### src/rtl/tile_pkg.sv
// ---------------------------------------------------------------------------
// tile_pkg
// Shared definitions for the tile blitter: bytes per pixel, the packed
// {R,G,B} pixel type, the blitter FSM state type and the helper that turns
// a source (row, column) into a byte offset inside the tile.
// ---------------------------------------------------------------------------
package tile_pkg;

   localparam int BYTES_PER_PIXEL = 3;

   typedef logic [23:0] rgb_t;

   typedef enum logic [2:0] {
      ST_IDLE  = 3'd0,
      ST_FETCH = 3'd1,
      ST_WAIT  = 3'd2,
      ST_EMIT  = 3'd3,
      ST_DONE  = 3'd4
   } blit_state_t;

   // Byte offset of the R byte of source pixel (sr, sc) in a row-major tile.
   function automatic int pixel_offset(input int sr, input int sc, input int tile_w);
      return BYTES_PER_PIXEL * (sr * tile_w + sc);
   endfunction

endpackage

### src/rtl/tile_rom_fetch.sv
// ---------------------------------------------------------------------------
// tile_rom_fetch
// Issues the three byte addresses of one pixel on consecutive cycles and
// captures the returning R, G, B bytes ROM_LATENCY cycles later.
// Ports:
//   i_clk, i_reset   clock, synchronous active-high reset
//   i_go             one-cycle request; i_addr is the R byte address
//   o_rom_addr       registered ROM read address
//   i_rom_data       ROM read data
//   o_rgb            {R,G,B}; B comes straight from i_rom_data
//   o_rgb_valid      high in the cycle the B byte is on i_rom_data
// ---------------------------------------------------------------------------
module tile_rom_fetch
   import tile_pkg::*;
#(
   parameter int ADDR_W      = 12,
   parameter int ROM_LATENCY = 2
) (
   input  logic              i_clk,
   input  logic              i_reset,
   input  logic              i_go,
   input  logic [ADDR_W-1:0] i_addr,
   output logic [ADDR_W-1:0] o_rom_addr,
   input  logic [7:0]        i_rom_data,
   output rgb_t              o_rgb,
   output logic              o_rgb_valid
);

   logic [ADDR_W-1:0]      r_rom_addr;
   logic                   r_issue;
   logic [1:0]             r_k;
   logic [ROM_LATENCY-1:0] r_sr_vld;
   logic [1:0]             r_sr_k [ROM_LATENCY];
   logic [7:0]             r_red;
   logic [7:0]             r_grn;

   // Address sequencing, byte-tag delay line and R/G capture.
   always_ff @(posedge i_clk) begin
      if (i_reset) begin
         r_rom_addr <= {ADDR_W{1'b0}};
         r_issue    <= 1'b0;
         r_k        <= 2'd0;
         r_sr_vld   <= {ROM_LATENCY{1'b0}};
         r_red      <= 8'd0;
         r_grn      <= 8'd0;
         for (int i = 0; i < ROM_LATENCY; i++) begin
            r_sr_k[i] <= 2'd0;
         end
      end else begin
         if (i_go) begin
            r_rom_addr <= i_addr;
            r_issue    <= 1'b1;
            r_k        <= 2'd0;
         end else if (r_issue) begin
            if (r_k == 2'd2) begin
               r_issue <= 1'b0;
            end else begin
               r_rom_addr <= r_rom_addr + ADDR_W'(1);
               r_k        <= r_k + 2'd1;
            end
         end
         // Each presented address is tagged with its byte index; the tag
         // reaches the last stage exactly when its data is on i_rom_data.
         r_sr_vld[0] <= r_issue;
         r_sr_k[0]   <= r_k;
         for (int i = 1; i < ROM_LATENCY; i++) begin
            r_sr_vld[i] <= r_sr_vld[i-1];
            r_sr_k[i]   <= r_sr_k[i-1];
         end
         if (r_sr_vld[ROM_LATENCY-1]) begin
            case (r_sr_k[ROM_LATENCY-1])
               2'd0:    r_red <= i_rom_data;
               2'd1:    r_grn <= i_rom_data;
               default: ;
            endcase
         end
      end
   end

   assign o_rom_addr  = r_rom_addr;
   assign o_rgb       = {r_red, r_grn, i_rom_data};
   assign o_rgb_valid = r_sr_vld[ROM_LATENCY-1] & (r_sr_k[ROM_LATENCY-1] == 2'd2);

endmodule

### src/rtl/tile_blitter.sv
// ---------------------------------------------------------------------------
// tile_blitter
// Streams one TILE_W x TILE_H tile from byte-wide ROM (3 bytes per pixel,
// row-major) to a valid/ready pixel port, with optional mirroring and
// colour-key transparency.
// Ports:
//   i_clk, i_reset                  clock, synchronous active-high reset
//   i_start                         begin a tile (taken only in IDLE)
//   i_tile_base, i_x_pos, i_y_pos   ROM base and screen origin, latched on start
//   i_flip_x, i_flip_y, i_key_rgb   mirroring and transparency colour, latched
//   o_busy, o_done                  tile in progress / one-cycle completion pulse
//   o_rom_addr, i_rom_data          ROM read port
//   o_pix_valid, i_pix_ready        pixel handshake
//   o_pix_x, o_pix_y, o_pix_rgb     pixel payload
// ---------------------------------------------------------------------------
module tile_blitter
   import tile_pkg::*;
#(
   parameter int TILE_W      = 8,
   parameter int TILE_H      = 8,
   parameter int ADDR_W      = 12,
   parameter int COORD_W     = 8,
   parameter int ROM_LATENCY = 2,
   parameter int KEY_EN      = 1
) (
   input  logic               i_clk,
   input  logic               i_reset,
   input  logic               i_start,
   input  logic [ADDR_W-1:0]  i_tile_base,
   input  logic [COORD_W-1:0] i_x_pos,
   input  logic [COORD_W-1:0] i_y_pos,
   input  logic               i_flip_x,
   input  logic               i_flip_y,
   input  logic [23:0]        i_key_rgb,
   output logic               o_busy,
   output logic               o_done,
   output logic [ADDR_W-1:0]  o_rom_addr,
   input  logic [7:0]         i_rom_data,
   output logic               o_pix_valid,
   input  logic               i_pix_ready,
   output logic [COORD_W-1:0] o_pix_x,
   output logic [COORD_W-1:0] o_pix_y,
   output logic [23:0]        o_pix_rgb
);

   localparam int CW = $clog2(TILE_W + 1);
   localparam int RW = $clog2(TILE_H + 1);
   localparam logic [CW-1:0] LAST_C = CW'(TILE_W - 1);
   localparam logic [RW-1:0] LAST_R = RW'(TILE_H - 1);

   blit_state_t        r_state;
   logic [1:0]         r_fcnt;
   logic [CW-1:0]      r_c;
   logic [RW-1:0]      r_r;
   logic [ADDR_W-1:0]  r_base;
   logic [COORD_W-1:0] r_x_pos;
   logic [COORD_W-1:0] r_y_pos;
   logic               r_flip_x;
   logic               r_flip_y;
   rgb_t               r_key;

   logic [CW-1:0]      w_nxt_c;
   logic [RW-1:0]      w_nxt_r;
   logic [CW-1:0]      w_ld_c;
   logic [RW-1:0]      w_ld_r;
   logic [ADDR_W-1:0]  w_ld_base;
   logic               w_ld_fx;
   logic               w_ld_fy;
   int                 w_src_c;
   int                 w_src_r;
   logic [ADDR_W-1:0]  w_addr;
   logic               w_last;
   logic               w_accept;
   logic               w_advance;
   logic               w_key_hit;
   logic               w_go;
   rgb_t               w_rgb;
   logic               w_rgb_valid;

   tile_rom_fetch #(
      .ADDR_W      (ADDR_W),
      .ROM_LATENCY (ROM_LATENCY)
   ) u_fetch (
      .i_clk       (i_clk),
      .i_reset     (i_reset),
      .i_go        (w_go),
      .i_addr      (w_addr),
      .o_rom_addr  (o_rom_addr),
      .i_rom_data  (i_rom_data),
      .o_rgb       (w_rgb),
      .o_rgb_valid (w_rgb_valid)
   );

   // Next-pixel selection and its ROM address; a new fetch is launched on the
   // same edge that accepts start or retires the current pixel, so fetching
   // restarts without an idle cycle.
   always_comb begin
      w_last    = (r_c == LAST_C) && (r_r == LAST_R);
      w_nxt_c   = (r_c == LAST_C) ? {CW{1'b0}} : r_c + CW'(1);
      w_nxt_r   = (r_c == LAST_C) ? r_r + RW'(1) : r_r;
      w_key_hit = (KEY_EN != 0) && (w_rgb == r_key);
      w_accept  = (r_state == ST_IDLE) && i_start;
      w_advance = ((r_state == ST_EMIT) && i_pix_ready) ||
                  ((r_state == ST_WAIT) && w_rgb_valid && w_key_hit);
      if (w_accept) begin
         w_ld_c    = {CW{1'b0}};
         w_ld_r    = {RW{1'b0}};
         w_ld_base = i_tile_base;
         w_ld_fx   = i_flip_x;
         w_ld_fy   = i_flip_y;
      end else begin
         w_ld_c    = w_nxt_c;
         w_ld_r    = w_nxt_r;
         w_ld_base = r_base;
         w_ld_fx   = r_flip_x;
         w_ld_fy   = r_flip_y;
      end
      if (w_ld_fx) begin
         w_src_c = TILE_W - 1 - int'(w_ld_c);
      end else begin
         w_src_c = int'(w_ld_c);
      end
      if (w_ld_fy) begin
         w_src_r = TILE_H - 1 - int'(w_ld_r);
      end else begin
         w_src_r = int'(w_ld_r);
      end
      w_addr = w_ld_base + ADDR_W'(pixel_offset(w_src_r, w_src_c, TILE_W));
      w_go   = w_accept || (w_advance && !w_last);
   end

   // Blitter FSM with registered status and pixel outputs.
   always_ff @(posedge i_clk) begin
      if (i_reset) begin
         r_state     <= ST_IDLE;
         r_fcnt      <= 2'd0;
         r_c         <= {CW{1'b0}};
         r_r         <= {RW{1'b0}};
         r_base      <= {ADDR_W{1'b0}};
         r_x_pos     <= {COORD_W{1'b0}};
         r_y_pos     <= {COORD_W{1'b0}};
         r_flip_x    <= 1'b0;
         r_flip_y    <= 1'b0;
         r_key       <= 24'd0;
         o_busy      <= 1'b0;
         o_done      <= 1'b0;
         o_pix_valid <= 1'b0;
         o_pix_x     <= {COORD_W{1'b0}};
         o_pix_y     <= {COORD_W{1'b0}};
         o_pix_rgb   <= 24'd0;
      end else begin
         case (r_state)
            ST_IDLE: begin
               o_done <= 1'b0;
               if (i_start) begin
                  r_base   <= i_tile_base;
                  r_x_pos  <= i_x_pos;
                  r_y_pos  <= i_y_pos;
                  r_flip_x <= i_flip_x;
                  r_flip_y <= i_flip_y;
                  r_key    <= i_key_rgb;
                  r_c      <= {CW{1'b0}};
                  r_r      <= {RW{1'b0}};
                  r_fcnt   <= 2'd0;
                  o_busy   <= 1'b1;
                  r_state  <= ST_FETCH;
               end
            end
            ST_FETCH: begin
               if (r_fcnt == 2'd2) begin
                  r_fcnt  <= 2'd0;
                  r_state <= ST_WAIT;
               end else begin
                  r_fcnt <= r_fcnt + 2'd1;
               end
            end
            ST_WAIT: begin
               if (w_rgb_valid) begin
                  if (w_key_hit) begin
                     // Transparent pixel: retire it without a handshake.
                     if (w_last) begin
                        o_done  <= 1'b1;
                        o_busy  <= 1'b0;
                        r_state <= ST_DONE;
                     end else begin
                        r_c     <= w_nxt_c;
                        r_r     <= w_nxt_r;
                        r_state <= ST_FETCH;
                     end
                  end else begin
                     o_pix_valid <= 1'b1;
                     o_pix_x     <= r_x_pos + COORD_W'(r_c);
                     o_pix_y     <= r_y_pos + COORD_W'(r_r);
                     o_pix_rgb   <= w_rgb;
                     r_state     <= ST_EMIT;
                  end
               end
            end
            ST_EMIT: begin
               if (i_pix_ready) begin
                  o_pix_valid <= 1'b0;
                  if (w_last) begin
                     o_done  <= 1'b1;
                     o_busy  <= 1'b0;
                     r_state <= ST_DONE;
                  end else begin
                     r_c     <= w_nxt_c;
                     r_r     <= w_nxt_r;
                     r_state <= ST_FETCH;
                  end
               end
            end
            ST_DONE: begin
               o_done  <= 1'b0;
               r_state <= ST_IDLE;
            end
            default: begin
               r_state <= ST_IDLE;
            end
         endcase
      end
   end

endmodule

### config.mk
export PLATFORM = ihp-sg13g2
export DESIGN_NAME = tile_blitter
export DESIGN_NICKNAME = d
export VERILOG_FILES = /design/src/rtl/tile_pkg.sv /design/src/rtl/tile_rom_fetch.sv /design/src/rtl/tile_blitter.sv
export SDC_FILE = /design/constraint.sdc
export NUM_CORES = 1
export LEC_CHECK = 0
export BUFFER_PORTS_ARGS = -buffer_cell sg13g2_buf_1
export CAP_MARGIN = 30
export CORE_MARGIN = 20
export CORE_UTILIZATION = 48
export CTS_CLUSTER_DIAMETER = 60
export DETAILED_ROUTE_END_ITERATION = 7
export GPL_ROUTABILITY_DRIVEN = 0
export PLACE_DENSITY = 0.69
export SETUP_SLACK_MARGIN = 0.3
export SKIP_CTS_REPAIR_TIMING = 1
export SYNTH_ARGS = -nofsm -noshare
export SYNTH_HDL_FRONTEND = slang
export SYNTH_SLANG_ARGS = --single-unit
### constraint.sdc
create_clock -name i_clk -period 7.5 [get_ports i_clk]
set_input_delay 1.5 -clock i_clk [delete_from_list [all_inputs] [get_ports i_clk]]
set_output_delay 1.5 -clock i_clk [all_outputs]
set_load 0.02 [all_outputs]
==> results of run 1 <==
==> stage by stage <==
step / hold WS, ps / total power, mW
floorplan: 246 / 1.70
global placement: 248 / 1.84
detailed placement: 251 / 1.85
CTS: 257 / 2.78
global route: 268 / 2.90
finish: 257 / 2.78
==> logic make-up after synthesis <==
logic type,count (synthesis),synth area share (%)
multiplexers,17,1.91
XOR/XNOR,111,9.98
buffers and inverters,96,5.05
AO/OA/AOI/OAI,225,13.4
other,1,0.0450
AND/OR/NAND/NOR,496,25.0
flip-flops,147,44.6
==> cells in the final DEF (no fill, tap or decap), types with 9 or more instances in the layout <==
cell      Yosys  layout
nand2_1     228     228
buf_1        62     198
dfrbpq_1    147     147
tiehi         1     147
a21oi_1     144     144
nor2_1      101     101
xnor2_1      72      72
o21ai_1      49      49
xor2_1       39      39
nand3_1      33      33
buf_8         7      33
inv_1        18      31
nor3_1       28      28
and2_1       24      24
nor2b_1      18      18
mux2_1       17      17
buf_16        0      16
nand2b_1     14      14
a22oi_1      11      11
nand4_1      10      10
a221oi_1     10      10
a21o_1        9       9
==> worst reg2reg max path, stage delays in order, from the launching register on <==
cell and delay, ps:
dfrbpq_1 260, nor2_2 110, nand2_1 110, buf_1 170, buf_1 180, buf_1 160
buf_1 150, buf_1 190, a21oi_1 70, a21o_1 140, nor2b_1 80, a221oi_1 250
nand2_1 130, a221oi_1 260, nor4_1 120, or2_1 140, a221oi_1 240, and3_2 220
or4_1 110, a22oi_1 110, xor2_1 130, a221oi_1 150
==> area by class of cell <==
type | instances | area share (%)
flip-flops and latches | 147 | 36.9
clock inverters | 13 | 0.363
tie cells | 147 | 5.47
multi-input cells | 849 | 41.6
inverters | 19 | 0.540
clock buffers | 49 | 7.71
repair buffers | 198 | 7.37
==> power by group <==
part           switching [mW]  internal (mW)
Sequential             0.0521           1.20
Combinational           0.371          0.231
Clock                   0.289          0.637
==> registers in the layout, summed over array words and instances, names as in the netlist, 2 cells and up <==
name                flops
r_c                     4
r_state                 3
r_r                     4
r_y_pos                 8
o_pix_y                 8
r_x_pos                 8
u_fetch.r_sr_k          4
u_fetch.r_red           8
u_fetch.r_sr_vld        2
o_pix_x                 8
u_fetch.r_k             2
r_fcnt                  2
u_fetch.r_grn           8
u_fetch.o_rom_addr     12
r_key                  24
o_pix_rgb              24
r_base                 12
==> worst max-delay path by stage <==
stage,startpoint,end,slack [ps],cells past startpoint
2_1_floorplan,i_start,u_fetch.o_rom_addr[11],3490,18
3_3_place_gp,i_start,u_fetch.o_rom_addr[11],2800,22
3_5_place_dp,i_start,u_fetch.o_rom_addr[11],2600,22
4_1_cts,i_start,u_fetch.o_rom_addr[11],2980,22
5_1_grt,i_start,u_fetch.o_rom_addr[11],2640,22
6_report,i_start,u_fetch.o_rom_addr[11],2950,22
==> metal layers <==
| layer | up-vias | share of wire, % | track usage (%) |
|---|---|---|---|
| Metal5 | - | 0 | 0 |
| Metal4 | 0 | 1.7 | 0.00871 |
| Metal3 | 120 | 49 | 15.8 |
| Metal2 | 3601 | 49 | 20.5 |
| Metal1 | 4259 | - | - |
==> results.py, run 1 <==
metrics = {
    "routing": {
        "wl_per_cell_um": 23.7,
        "drt_iter0_markers": 402,
        "wl_um": 33600,
        "wl_metal2_um": 16500,
        "wl_metal3_um": 16600,
        "route.detailed.drc": 0,
        "first_pass_iters": 5,
        "num_vias": 7980,
        "ant_nets": 0,
        "metal4_length_um": 557,
        "vias_per_cell": 5.61,
    },
    "cells_and_area": {
        "area_delta_synth_final_pct": 20.8,
        "multi_input_area_mm2": 0.00812,
        "drive_above_1_share_pct": 4.29,
        "final-seq-area_mm2": 0.00720,
        "final_area_mm2": 0.0195,
        "fin_cells": 1422,
        "fin_nets": 1477,
        "fillers": 1807,
        "antenna_cells": 0,
        "postLayoutCoreUtil_pct": 60.0,
    },
    "critical_path": {
        "cp.required_ps": 7730,
        "rr_endpoint": "u_fetch.o_rom_addr[11]",
        "cp_top_family": "compound AO/OA/AOI/OAI gates",
        "worstPathArrival_ps": 4780,
        "r2r-start": "r_state[2]",
        "crit_path_end_kind": "flip-flop",
        "cp-start-kind": "input port",
        "crit_buf_inv": 6,
        "critPathMostFrequentCell": "buf_1",
        "crit_slowest_cell": "a221oi_1",
        "path_cells": "buf_1 > nor2b_2 > nand2_1 > buf_1 > buf_1 > buf_1 > buf_1 > buf_1 > a21oi_1 > a21o_1 > nor2b_1 > a221oi_1 > nand2_1 > a221oi_1 > nor4_1 > or2_1 > a221oi_1 > and3_2 > or4_1 > a22oi_1 > xor2_1 > a221oi_1",
        "worst-path-max-fanout": 8,
        "reg2reg_depth": 21,
        "critPathKind": "in -> reg",
        "critPathMaxStageDelay_ps": 260,
        "rrSetupSlack_ps": 3880,
    },
    "worst_hold_path": {
        "min_path_cells": 1,
        "min-delay-start": "u_fetch.r_sr_k[0][1]",
        "hold_path_class": "reg -> reg",
        "min_to": "u_fetch.r_sr_k[0][3]",
    },
    "clocking": {
        "h-tree-depth": 5,
        "clk_latency_ps": 370,
        "cts_buffers": 49,
        "cts_buffer_depth": 3,
        "cts-root-buf": "buf_8",
        "clk_transition_reported_paths_ps": 30,
        "cts_tree": "built",
        "cts.sinks": 147,
    },
    "run": {
        "maxCapViolCount": 0,
    },
    "grt": {
        "grt_max_degree": 17,
        "grt_antenna_before_repair": 0,
        "grt_pass1_vias": 8250,
        "overflow": 0,
        "grt_pass1_wl_um": 53000,
        "grtUsageTotal_pct": 8.95,
    },
    "floorplanning": {
        "ioPinCount": 121,
        "die_h_um": 223,
        "start_util_pct": 49.7,
        "row_count": 47,
        "nWellTaps": 0,
        "die_area_mm2": 0.0499,
        "die_x_um": 223,
        "core_area_mm2": 0.0325,
    },
    "placement": {
        "numPlacedInstances": 1360,
        "io_buffers": 120,
        "pre_cts_ws_ps": 2600,
        "placed_area_mm2": 0.0179,
        "dpl.hpwl_um": 26600,
    },
    "outcome": {
        "status": "complete, but fails checks",
        "violations": "max-fanout violations",
    },
    "pwr": {
        "ir_drop_uv": 4070,
        "power_density_mw_per_mm2": 142,
        "leakagePower_nw": 894,
    },
    "yosys": {
        "synth.distinct_cells": 38,
        "ys_seq_area_share_pct": 44.6,
        "yosysMostFrequentCell": "nand2_1",
        "synth.largest_area_cell": "dfrbpq_1",
        "ys_ff_latch": 147,
        "netlist_instances": 1093,
        "yosys-top-cells-count": "nand2_1 (228), dfrbpq_1 (147), a21oi_1 (144)",
        "avgSynthCellArea_um2": 14.8,
        "ys_top_cells_by_area": "dfrbpq_1 (45%), nand2_1 (10%), a21oi_1 (8.1%)",
        "syn-cell-area_mm2": 0.0161,
        "synthFlopType": "dfrbpq_1",
        "synth_top_area_share_pct": 44.6,
        "ys_warn_count": 1,
    },
    "sta": {
        "finalHoldViolCount": 0,
        "period_share_pct": 60.6,
        "tightest_slew_ps": 452,
        "setup_viol": 0,
        "setup_tns_ps": 0,
        "finalCriticalPeriod_ps": 4550,
        "postLayoutSetupSlackWorst_ps": 2950,
        "drv_fanout": 1,
        "slew_viol_final": 0,
        "skew_ps": 11.2,
        "slew_headroom_pct": 82.0,
        "fmax_mhz": 220,
        "rsz0062_at_grt": "false",
    },
}
Note: power is estimated with default switching activity, not from simulation.
==> run 2, diff against run 1 <==
- PLACE_DENSITY: 0.69 -> 0.72
- clock period: 7.5 -> 4 ns (I/O delays scaled with it)
==> run 2 against run 1 <==
  * The flow still finishes with violations (max-fanout violations)
  * Via count rose by 1.1%
  * Non-clock buffer count rose by 7
  * Critical path depth fell by 5
  * Register-to-register slack got worse by 3300 ps
  * Critical endpoint unchanged
  * Largest cell class unchanged
  * Largest power group unchanged
==> results.py, run 2 (same netlist as run 1, synthesis figures left out) <==
metrics = {
    "sta": {
        "fmax_mhz": 288,
        "drv_fanout": 1,
        "skew_ps": 14.9,
        "rsz0062_at_grt": "false",
        "slew_viol_final": 0,
        "finalHoldViolCount": 0,
        "finalCriticalPeriod_ps": 3480,
        "setup_tns_ps": 0,
        "period_share_pct": 86.9,
        "postLayoutSetupSlackWorst_ps": 525,
        "tightest_slew_ps": 428,
        "slew_headroom_pct": 82.9,
        "setup_viol": 0,
        "holdWs_ps": 258,
    },
    "clocking": {
        "cts_buffers": 49,
        "cts_buffer_depth": 3,
        "cts-root-buf": "buf_8",
        "cts_tree": "built",
        "clk_transition_reported_paths_ps": 30,
        "cts.sinks": 147,
        "clk_latency_ps": 380,
        "h-tree-depth": 5,
    },
    "critical_path": {
        "critPathMostFrequentCell": "a221oi_1",
        "reg2reg_depth": 17,
        "worst-path-max-fanout": 8,
        "rr_endpoint": "u_fetch.o_rom_addr[11]",
        "critPathMaxStageDelay_ps": 250,
        "worstPathArrival_ps": 3700,
        "cp.required_ps": 4220,
        "crit_slowest_cell": "mux2_1",
        "cp-start-kind": "input port",
        "r2r-start": "r_r[0]",
        "crit_path_end_kind": "flip-flop",
        "critPathKind": "in -> reg",
        "rrSetupSlack_ps": 630,
        "path_cells": "buf_1 > nor2b_2 > nand3_1 > and2_1 > a221oi_1 > nand2_1 > mux2_1 > mux2_1 > xnor2_1 > nor4_1 > or2_1 > a221oi_1 > and3_2 > or4_1 > a22oi_1 > xor2_1 > a221oi_1",
    },
    "routing": {
        "wl_um": 34200,
        "vias_per_cell": 5.64,
        "first_pass_iters": 4,
        "wl_per_cell_um": 23.9,
        "ant_nets": 0,
        "num_vias": 8066,
        "route.detailed.drc": 0,
        "drt_iter0_markers": 389,
    },
    "cells_and_area": {
        "area_delta_synth_final_pct": 21.2,
        "fin_nets": 1484,
        "final_area_mm2": 0.0196,
        "antenna_cells": 0,
        "final_common_cell": "nand2_1",
        "final_cell_mix": "nand2_1 (228), buf_1 (203), dfrbpq_1 (147), tiehi (147), a21oi_1 (144)",
        "drive_above_1_share_pct": 4.41,
        "top_regs": "o_pix_rgb (24), r_key (24)",
    },
    "pwr": {
        "leakagePower_nw": 898,
        "p_total_mw": 5.21,
        "power_density_mw_per_mm2": 266,
        "ir_drop_uv": 4000,
    },
    "worst_hold_path": {
        "min_to": "u_fetch.r_sr_k[0][2]",
        "hold_path_class": "reg -> reg",
        "min_path_cells": 1,
        "min-delay-start": "u_fetch.r_sr_k[0][0]",
    },
    "placement": {
        "dpl.hpwl_um": 27100,
        "io_buffers": 120,
        "placed_area_mm2": 0.0180,
        "pre_cts_ws_ps": 139,
    },
    "floorplanning": {
        "ioPinCount": 121,
        "start_util_pct": 49.7,
        "core_area_mm2": 0.0325,
        "die_h_um": 223,
        "die_x_um": 223,
        "row_count": 47,
        "nWellTaps": 0,
        "die_area_mm2": 0.0499,
    },
    "grt": {
        "grt_antenna_before_repair": 0,
        "grt_pass1_vias": 8392,
        "overflow": 0,
        "grt_pass1_wl_um": 54100,
        "grtUsageTotal_pct": 9.10,
        "grt_max_degree": 17,
    },
    "run": {
        "maxCapViolCount": 0,
    },
    "outcome": {
        "violations": "max-fanout violations",
        "status": "complete, but fails checks",
    },
}
run 2: worst max-delay path, delay by kind of cell:
kind / cells / cell delay, ps
AO/OA/AOI/OAI: 4 / 700
XOR/XNOR: 2 / 280
buffers and inverters: 1 / 80
multiplexers: 2 / 440
AND/OR/NAND/NOR: 8 / 1400
run 2: how the worst max path moves through the flow:
stage          startpoint                     end  slack (ps)  cells past startpoint
2_1_floorplan     i_start  u_fetch.o_rom_addr[11]         690                     18
3_3_place_gp      i_start  u_fetch.o_rom_addr[11]         400                     17
3_5_place_dp      i_start  u_fetch.o_rom_addr[11]         140                     17
4_1_cts           i_start  u_fetch.o_rom_addr[11]         520                     17
5_1_grt            r_r[0]  u_fetch.o_rom_addr[11]         300                     17
6_report          i_start  u_fetch.o_rom_addr[11]         520                     17
run 2: power by group:
group	total, mW	internal (mW)	switching, mW
logic	1.14	0.440	0.704
registers	2.34	2.24	0.0973
clock network	1.73	1.19	0.530
run 2: final cells by class:
cell class	count	area, um^2
Fill cell	1758	12900
Multi-Input combinational cell	849	8120
Sequential cell	147	7200
Clock buffer	49	1500
Timing Repair Buffer	205	1490
Tie cell	147	1070
Inverter	19	105
Clock inverter	13	70.8
run 2: through the flow:
stage               util [%]  std cells
floorplan                  -       1239
global placement        55.3       1363
detailed placement      55.3       1363
CTS                     60.1       1425
global route            60.2       1429
finish                  60.2       1429
run 2: per-layer routing:
layer / track usage [%] / vias up / wire [um]
Metal3: 15.6 / 152 / 16300
Metal1: - / 4269 / -
Metal5: 0 / - / 25
Metal4: 0.104 / 4 / 831
Metal2: 21.3 / 3641 / 17000
==> run 3, diff against run 2 <==
- CORE_UTILIZATION: 48 -> 25
- PLACE_DENSITY: 0.72 -> default
==> run 3 against run 2 <==
  * The flow still finishes with violations (max-fanout violations)
  * Worst setup slack better by 16 ps
  * Non-clock buffer count down 2
  * Critical path depth unchanged
  * Routed wire length up 7.7%
  * Via count down 1.1%
  * Flip-flop and latch count unchanged
  * Sequential share of layout area about the same
  * Count of clock-buffer cells in the layout unchanged
  * First-iteration DRC count down 13%
  * Critical endpoint unchanged
==> results.py, run 3 (same netlist as run 1, synthesis figures left out) <==
metrics = {
    "outcome": {
        "status": "complete, but fails checks",
        "violations": "max-fanout violations",
    },
    "critical_path": {
        "crit_path_end_kind": "flip-flop",
        "cp.required_ps": 4240,
        "r2r-start": "r_state[0]",
        "cp-start-kind": "input port",
        "worst-path-max-fanout": 8,
        "path_cells": "buf_1 > nor2b_2 > nand3_1 > and2_1 > a221oi_1 > a21oi_2 > a22oi_1 > xnor2_1 > xnor2_1 > a21oi_2 > o21ai_1 > a221oi_1 > and3_2 > or4_1 > a22oi_1 > xor2_1 > a221oi_1",
        "crit_slowest_cell": "xnor2_1",
        "rrSetupSlack_ps": 670,
        "critPathMostFrequentCell": "a221oi_1",
        "rr_endpoint": "u_fetch.o_rom_addr[11]",
        "critPathKind": "in -> reg",
        "worstPathArrival_ps": 3700,
        "critPathMaxStageDelay_ps": 320,
        "reg2reg_depth": 17,
    },
    "routing": {
        "route.detailed.drc": 0,
        "first_pass_iters": 5,
        "drt_iter0_markers": 339,
        "wl_um": 36800,
        "wl_per_cell_um": 25.8,
        "num_vias": 7979,
        "vias_per_cell": 5.59,
        "ant_nets": 0,
    },
    "clocking": {
        "clk_latency_ps": 380,
        "cts.sinks": 147,
        "cts_tree": "built",
        "clk_transition_reported_paths_ps": 30,
        "cts_buffers": 49,
        "cts-root-buf": "buf_8",
        "cts_buffer_depth": 3,
        "h-tree-depth": 5,
    },
    "grt": {
        "grt_max_degree": 17,
        "grtUsageTotal_pct": 5.59,
        "grt_pass1_vias": 8188,
        "grt_use_metal3_pct": 9.08,
        "grt_pass1_wl_um": 56000,
        "metal4_usage_pct": 0.0747,
        "top_usage_layer": "Metal2",
        "metal2_usage_pct": 13.6,
        "overflow": 0,
        "grt_antenna_before_repair": 0,
    },
    "cells_and_area": {
        "fin_cells": 1427,
        "top_regs": "o_pix_rgb (24), r_key (24)",
        "final_cell_mix": "nand2_1 (228), buf_1 (201), dfrbpq_1 (147), tiehi (147), a21oi_1 (144)",
        "final_common_cell": "nand2_1",
        "antenna_cells": 0,
        "drive_above_1_share_pct": 4.41,
        "fin_nets": 1482,
        "area_delta_synth_final_pct": 21.1,
    },
    "sta": {
        "finalHoldViolCount": 0,
        "rsz0062_at_grt": "false",
        "fmax_mhz": 289,
        "skew_ps": 13.9,
        "period_share_pct": 86.5,
        "setup_viol": 0,
        "slew_headroom_pct": 82.7,
        "finalCriticalPeriod_ps": 3460,
        "slew_viol_final": 0,
        "drv_fanout": 1,
        "setup_tns_ps": 0,
        "tightest_slew_ps": 433,
    },
    "floorplanning": {
        "nWellTaps": 0,
        "start_util_pct": 25.5,
        "ioPinCount": 121,
        "core_area_mm2": 0.0633,
        "die_x_um": 294,
        "row_count": 66,
        "die_area_mm2": 0.0865,
        "die_h_um": 294,
    },
    "run": {
        "maxCapViolCount": 0,
    },
    "worst_hold_path": {
        "min-delay-start": "u_fetch.r_sr_k[0][1]",
        "min_to": "u_fetch.r_sr_k[0][3]",
        "hold_path_class": "reg -> reg",
        "min_path_cells": 1,
    },
    "pwr": {
        "p_comb_share_pct": 22.0,
        "ir_drop_uv": 7120,
        "seqPwrFrac_pct": 44.8,
        "p_sw_mw": 1.34,
        "leakagePower_nw": 2810,
        "power_density_mw_per_mm2": 267,
        "power_frac_clock_pct": 33.3,
        "swShare_pct": 25.7,
        "internal_power_mw": 3.87,
    },
    "placement": {
        "numPlacedInstances": 1365,
        "io_buffers": 120,
        "dpl.hpwl_um": 30000,
    },
}
-- run 3: cell count changes in the layout (fill, tap and decap cells not counted), sizes merged --
cell / delta
buf: -2
-- run 3: how the worst max path moves through the flow --
stage / startpoint / to / slack (ps) / depth (start not counted)
after detailed placement: i_start / u_fetch.o_rom_addr[11] / 220 / 17
after floorplan: i_start / u_fetch.o_rom_addr[11] / 690 / 18
after CTS: i_start / u_fetch.o_rom_addr[11] / 600 / 17
after global routing: i_start / u_fetch.o_rom_addr[11] / 300 / 17
after global placement: i_start / u_fetch.o_rom_addr[11] / 360 / 17
final: i_start / u_fetch.o_rom_addr[11] / 540 / 17
-- run 3: metal layers --
layer	vias to the layer above	routed length, um
Metal4	2	850
Metal3	192	16500
Metal5	-	3
Metal1	4263	-
Metal2	3522	19400
-- run 3: through the flow --
| stage | instance area, um^2 | hold WS [ps] | power [mW] | utilization [%] | worst slack (ps) |
|---|---|---|---|---|---|
| after global placement | 18000 | 252 | 3.47 | 28.4 | 361 |
| after detailed placement | 18000 | 249 | 3.50 | 28.4 | 221 |
| after CTS | 19500 | 255 | 5.25 | 30.9 | 604 |
| after global routing | 19500 | 264 | 5.46 | 30.9 | 301 |
| final | 19500 | 255 | 5.22 | 30.9 | 541 |
| after floorplan | 17200 | 246 | 3.18 | - | 693 |
-- run 3: cell type report --
| cell class | count | area (um^2) |
|---|---|---|
| clock inverters | 13 | 70.8 |
| tie cells | 147 | 1070 |
| repair buffers | 203 | 1480 |
| clock buffers | 49 | 1500 |
| flip-flops and latches | 147 | 7200 |
| fillers | 4260 | 43800 |
| inverters | 19 | 105 |
| multi-input cells | 849 | 8120 |
-- run 3: power by group through the flow --
stage	Combinational, mW	Clock, mW	Sequential (mW)
6_report	1.15	1.74	2.34
3_3_place_gp	1.12	0	2.35
5_1_grt	1.28	1.83	2.35
4_1_cts	1.15	1.76	2.34
3_5_place_dp	1.14	0	2.36
2_1_floorplan	0.828	0	2.35
-- run 3: worst max-delay path, delay by kind of cell --
| kind | cells | cell delay, ps |
|---|---|---|
| AOI/OAI and AO/OA | 8 | 1210 |
| xor gates and xnor gates | 3 | 690 |
| buffers and inverters | 1 | 80 |
| and+or+nand+nor | 5 | 910 |
